[src/rtl/trace_buffer.sv]
// Retirement trace buffer: wrap, stop-when-full and trigger capture modes, oldest-first readout.
// Captures one retire per cycle with no backpressure; readout is a valid/ready stream that holds data until taken.
module trace_buffer #(
  parameter int DEPTH = 64,
  parameter int XLEN  = 32
) (
  input  logic                      clk,
  input  logic                      rst_n,
  input  logic                      retire_valid,
  input  logic [XLEN-1:0]           retire_pc,
  input  logic [XLEN-1:0]           retire_instr,
  input  logic                      arm,
  input  logic                      stop,
  input  logic [1:0]                mode,
  input  logic [XLEN-1:0]           trig_mask,
  input  logic [XLEN-1:0]           trig_value,
  input  logic [$clog2(DEPTH)-1:0]  post_count,
  output logic                      rd_valid,
  input  logic                      rd_ready,
  output logic [XLEN-1:0]           rd_pc,
  output logic [XLEN-1:0]           rd_instr,
  output logic                      rd_last,
  output logic [1:0]                state_o,
  output logic [$clog2(DEPTH):0]    count,
  output logic                      overflow,
  output logic                      triggered
);

  localparam int AW = $clog2(DEPTH);
  localparam logic [AW:0]   FULL_CNT = (AW+1)'(DEPTH);
  localparam logic [AW:0]   ONE_CNT  = (AW+1)'(1);
  localparam logic [AW-1:0] ONE_REM  = AW'(1);

  typedef enum logic [1:0] {
    IDLE    = 2'd0,
    CAPTURE = 2'd1,
    POST    = 2'd2,
    READOUT = 2'd3
  } state_t;

  state_t              state;
  logic [2*XLEN-1:0]   mem [DEPTH];
  logic [AW-1:0]       wr_ptr;
  logic [AW-1:0]       rd_ptr;
  logic [AW:0]         rd_cnt;
  logic [AW-1:0]       remaining;
  logic [1:0]          mode_q;
  logic [XLEN-1:0]     mask_q;
  logic [XLEN-1:0]     value_q;
  logic [AW-1:0]       post_q;

  logic                capturing;
  logic                wr;
  logic                full;
  logic                hit;
  logic                go_ro;
  logic [AW:0]         cnt_nx;
  logic [AW-1:0]       wp_nx;
  logic                ovf_nx;

  always_comb begin
    capturing = (state == CAPTURE) || (state == POST);
    wr        = retire_valid && capturing;
    full      = (count == FULL_CNT);
    cnt_nx    = (wr && !full) ? count + 1'b1 : count;
    wp_nx     = wr ? wr_ptr + 1'b1 : wr_ptr;
    ovf_nx    = overflow || (wr && full);
    // Trigger is only armed in CAPTURE; matches during POST are ignored.
    hit       = wr && (state == CAPTURE) && (mode_q == 2'd2) &&
                (((retire_instr ^ value_q) & mask_q) == '0);
    go_ro     = stop ||
                (wr && (mode_q == 2'd1) && (cnt_nx == FULL_CNT)) ||
                (hit && (post_q == '0)) ||
                (wr && (state == POST) && (remaining == ONE_REM));
  end

  // Storage has no reset; rd_valid gates any stale content.
  always_ff @(posedge clk) begin
    if (wr) mem[wr_ptr] <= {retire_pc, retire_instr};
  end

  always_ff @(posedge clk or negedge rst_n) begin
    if (!rst_n) begin
      state     <= IDLE;
      wr_ptr    <= '0;
      rd_ptr    <= '0;
      rd_cnt    <= '0;
      count     <= '0;
      remaining <= '0;
      overflow  <= 1'b0;
      triggered <= 1'b0;
      mode_q    <= 2'd0;
      mask_q    <= '0;
      value_q   <= '0;
      post_q    <= '0;
    end else begin
      case (state)
        IDLE: begin
          if (arm) begin
            state     <= CAPTURE;
            wr_ptr    <= '0;
            count     <= '0;
            remaining <= '0;
            overflow  <= 1'b0;
            triggered <= 1'b0;
            mode_q    <= (mode == 2'd3) ? 2'd0 : mode;
            mask_q    <= trig_mask;
            value_q   <= trig_value;
            post_q    <= post_count;
          end
        end
        CAPTURE, POST: begin
          wr_ptr   <= wp_nx;
          count    <= cnt_nx;
          overflow <= ovf_nx;
          if (hit) begin
            triggered <= 1'b1;
            remaining <= post_q;
          end else if (wr && (state == POST)) begin
            remaining <= remaining - 1'b1;
          end
          if (go_ro) begin
            state  <= READOUT;
            // After a wrap the slot about to be overwritten holds the oldest entry.
            rd_ptr <= ovf_nx ? wp_nx : '0;
            rd_cnt <= cnt_nx;
          end else if (hit) begin
            state <= POST;
          end
        end
        READOUT: begin
          if (rd_cnt == '0) begin
            state <= IDLE;
          end else if (rd_ready) begin
            rd_ptr <= rd_ptr + 1'b1;
            rd_cnt <= rd_cnt - 1'b1;
            if (rd_cnt == ONE_CNT) state <= IDLE;
          end
        end
        default: state <= IDLE;
      endcase
    end
  end

  assign state_o           = state;
  assign rd_valid          = (state == READOUT) && (rd_cnt != '0);
  assign rd_last           = rd_valid && (rd_cnt == ONE_CNT);
  assign {rd_pc, rd_instr} = mem[rd_ptr];

endmodule

[config.mk]
export PLATFORM = ihp-sg13g2
export DESIGN_NAME = trace_buffer
export DESIGN_NICKNAME = d
export VERILOG_FILES = /design/src/rtl/trace_buffer.sv
export SDC_FILE = /design/constraint.sdc
export NUM_CORES = 2
export LEC_CHECK = 0
export BUFFER_PORTS_ARGS = -buffer_cell sg13g2_buf_2
export CAP_MARGIN = 20
export CORE_MARGIN = 24
export CORE_UTILIZATION = 25
export DETAILED_ROUTE_END_ITERATION = 7
export SYNTH_ARGS = -nofsm -noshare
export SYNTH_HDL_FRONTEND = slang
export SYNTH_SLANG_ARGS = --single-unit
[constraint.sdc]
create_clock -name clk -period 2.1 [get_ports clk]
set_input_delay 0.525 -clock clk [delete_from_list [all_inputs] [get_ports clk]]
set_output_delay 0.525 -clock clk [all_outputs]
set_load 0.05 [all_outputs]
==> metrics.json <==
{
  "failing_checks": {"value": "fanout limit, setup timing"},
  "r2r_cells": {"value": 15},
  "worst_setup_path_start_kind": {"value": "flip-flop"},
  "synth.top_cell.area_share": {"value": 57.7, "unit": "%"},
  "ant_nets": {"value": 0},
  "metal2_length": {"value": 414000, "unit": "um"},
  "remaining_drc_errors": {"value": 0},
  "worst_r2r_startpoint": {"value": "rd_ptr[0]"},
  "hold_end": {"value": "mem[34][51]"},
  "num_tap_cells": {"value": 0},
  "via_count": {"value": 113000},
  "fanout_violations": {"value": 5},
  "launch_instance_of_the_worst_min_delay_path": {"value": "retire_pc[19]"},
  "synthMostInstantiatedCell": {"value": "mux2_1"},
  "worstSkewPairLatency": {"value": 0.59, "unit": "ns"},
  "total_leakage_power": {"value": 64500, "unit": "nW"},
  "global_route_wire_length_before_repair": {"value": 1180000, "unit": "um"},
  "grt_pass1_vias": {"value": 125000},
  "worst_voltage_drop_across_the_vdd_grid": {"value": 15.7, "unit": "mV"},
  "postSynthRegisterBits": {"value": 4204},
  "cts_root_buffer": {"value": "buf_16"},
  "regToRegEndpoint": {"value": "rd_ptr[4]"},
  "worst_clock_skew": {"value": 0.0275, "unit": "ns"},
  "arrival": {"value": 2.75, "unit": "ns"},
  "clock-sinks": {"value": 4204},
  "grt.overflow.total": {"value": 0},
  "routed-wl-metal4": {"value": 10400, "unit": "um"},
  "min_path_cells": {"value": 2},
  "io-pin-count": {"value": 219},
  "maxCapViolations": {"value": 0},
  "numCtsBuffers": {"value": 723},
  "setup_viol": {"value": 64},
  "drt_first_iter_violations": {"value": 5187},
  "floorplan.core_area": {"value": 1.42, "unit": "mm2"},
  "final-hold-violation-count": {"value": 0},
  "worst-slew-pin-transition": {"value": 0.955, "unit": "ns"},
  "routed_wire_length_per_instance": {"value": 46.5, "unit": "um"},
  "post_layout_minimum_cycle_time": {"value": 3.28, "unit": "ns"},
  "report.final.slew_viol_count": {"value": 0},
  "ctsHtreeMaxLevel": {"value": 7},
  "biggest_area_consumer_among_synthesized_cells": {"value": "dfrbpq_1"},
  "initial_core_util": {"value": 25.1, "unit": "%"},
  "leading_cell_types_by_total_area_after_synthesis": {"value": "dfrbpq_1 58%, mux2_1 22%, mux4_1 13%, buf_8 2.2%, buf_1 1.2%"},
  "total_of_warnings_raised_by_yosys": {"value": 1},
  "fp-row-count": {"value": 315},
  "dpl.hpwl": {"value": 647000, "unit": "um"},
  "multiInputGateArea": {"value": 0.133, "unit": "mm2"},
  "maxClockFrequency": {"value": 305, "unit": "MHz"},
  "grt_start_max_net_pins": {"value": 17},
  "outcome": {"value": "finished, violations left"},
  "die_outline_width": {"value": 1240, "unit": "um"},
  "seq_area_frac_synth": {"value": 57.7, "unit": "%"},
  "syn_avg_cell_area": {"value": 30.0, "unit": "um2"},
  "timing.critical_path.fanout_max": {"value": 8},
  "tritoncts": {"value": "done"},
  "final.setup.worst_slack": {"value": -1.18, "unit": "ns"},
  "worst-endpoint-required": {"value": 1.57, "unit": "ns"},
  "synth_flop_cell": {"value": "dfrbpq_1"},
  "setup.worst_path.class": {"value": "flip-flop to output pin"},
  "area.sequential": {"value": 0.206, "unit": "mm2"},
  "grt_usage": {"value": 6.91, "unit": "%"},
  "area_growth": {"value": 25.6, "unit": "%"},
  "syn-cell-area": {"value": 0.357, "unit": "mm2"},
  "viasPerCell": {"value": 6.19},
  "rsz0062_at_grt": {"value": "yes"},
  "final.fill_count": {"value": 87400},
  "synthesis.instances": {"value": 11900},
  "die_area": {"value": 1.54, "unit": "mm2"},
  "reg2reg_setup_slack": {"value": 0.07, "unit": "ns"},
  "synth_commonest_cells": {"value": "4264 x mux2_1, 4204 x dfrbpq_1, 1248 x mux4_1"},
  "synth_cell_type_count": {"value": 38},
  "finalCritPeriodShare": {"value": 156, "unit": "%"},
  "powerDensity": {"value": 585, "unit": "mW/mm2"},
  "gp_congestion": {"value": 0.483},
  "endpoint_kind_of_the_worst_setup_timing_path": {"value": "output pin"},
  "p_total": {"value": 262, "unit": "mW"},
  "utilization": {"value": 31.5, "unit": "%"},
  "post_route_cells_drive_above_1_share": {"value": 14.5, "unit": "%"},
  "die-height": {"value": 1240, "unit": "um"},
  "antenna_found_initial": {"value": 27},
  "cts.path.max_buffers": {"value": 5},
  "worst_setup_hold_path_clk_slew": {"value": 0.03, "unit": "ns"},
  "routed-wl-metal3": {"value": 427000, "unit": "um"},
  "nets": {"value": 18400},
  "detail_route.wirelength": {"value": 852000, "unit": "um"},
  "first_pass_iters": {"value": 5},
  "worst_hold_path_type": {"value": "primary input to flip-flop"},
  "number_of_port_buffers": {"value": 218},
  "slew_headroom": {"value": 61.9, "unit": "%"}
}
[how the worst max path moves through the flow]
stage              start      endpoint  cells past startpoint
2_1_floorplan  rd_ptr[1]  rd_instr[27]                      8
3_3_place_gp   rd_ptr[0]  rd_instr[27]                     11
3_5_place_dp   rd_ptr[2]      rd_pc[9]                     11
4_1_cts        rd_ptr[0]  rd_instr[27]                     11
5_1_grt        rd_ptr[0]  rd_instr[27]                     11
6_report       rd_ptr[2]  rd_instr[27]                     11
[metrics by stage]
stage	instance area [um2]	std cells	setup TNS [ns]	worst slack [ns]	hold slack [ns]
2_1_floorplan	386000	16000	0	0.0183	0.272
3_3_place_gp	406000	17400	-39.33	-0.996	0.301
3_5_place_dp	406000	17400	-56.51	-1.09	0.298
4_1_cts	446000	18300	-74.72	-1.47	0.0107
5_1_grt	448000	18300	-83.12	-1.61	0.00115
6_report	448000	18300	-52.30	-1.18	0.233
[cell type report]
cell class | count | area share, %
multi-input combinational | 6276 | 29.6
clock buffer | 737 | 7.46
tie | 4096 | 6.64
clock inverter | 2 | 0.00324
inverter | 22 | 0.0292
sequential | 4204 | 46.0
timing repair buffer | 2974 | 10.3
antenna | 10 | 0.0122
[repair_timing]
item / in CTS / in global routing
hold buffers: 99 / 2
endpoints found under the hold margin: 146 / 2
setup endpoints to repair: 158 / 78
pin swaps: 51 / 32
gates resized for setup: 528 / 147
setup buffers: 75 / 55
[sequential cells by signal (all words and copies together), names as in the netlist]
register   cells
post_q         6
triggered      1
state_o        2
remaining      6
rd_cnt         7
overflow       1
mask_q        32
count          7
mode_q         2
value_q       32
mem         4096
rd_ptr         6
wr_ptr         6
[critical path, cell delays in order (launching register included)]
cell and delay [ns]:
dfrbpq_2 0.20, buf_16 0.09, buf_16 0.08, buf_16 0.08, buf_16 0.08, mux4_1 0.21
a221oi_1 0.10, nor3_2 0.17, a21oi_2 0.06, o21ai_1 0.74, buf_8 0.26, buf_16 0.09
[where the power goes]
| part | switching (mW) | total [mW] | internal, mW |
|---|---|---|---|
| logic | 24.1 | 65.2 | 41.1 |
| clock network | 25.7 | 76.9 | 51.1 |
| registers | 2.44 | 120 | 118 |
| total | 52.2 | 262 | 210 |
[routing by layer]
layer	share of wire [%]	up-vias	track usage (%)
Metal4	1.2	44	0.0945
Metal3	50	1180	12.8
Metal1	-	57800	-
Metal5	0.046	-	0.00301
Metal2	49	54300	14.9
[kinds of logic (layout without fill, tap and decap cells)]
logic type,count (synthesis),count (layout),synth area share [%]
flops,4204,4204,57.7
other cells,1,4106,0.00203
mux,5512,5512,35.0
simple gates,404,404,1.03
buf+inv,1416,3735,5.14
compound gates,316,316,0.875
xor+xnor,44,44,0.179
[layout by cell type, fill, tap and decap left out, types with 6 or more instances in the layout]
cell type	count
mux2_1	4251
dfrbpq_1	4198
tiehi	4096
mux4_1	1248
buf_1	1128
buf_16	983
buf_8	662
buf_2	521
buf_4	316
o21ai_1	134
dlygate4sd3_1	101
nand2_1	78
a21oi_1	65
nor2_2	59
a22oi_1	52
nand2b_1	46
nor2_1	45
xor2_1	36
a21oi_2	35
nand3_1	33
nand2_2	30
and2_1	28
a221oi_1	21
inv_1	18
nor2b_1	16
mux2_2	13
nand4_1	13
antennanp	10
nor2b_2	10
a21o_1	9
nor3_2	8
xnor2_1	8
nor3_1	6
nor4_1	6
dfrbpq_2	6
No activity file was read; power rests on OpenSTA's default activity.
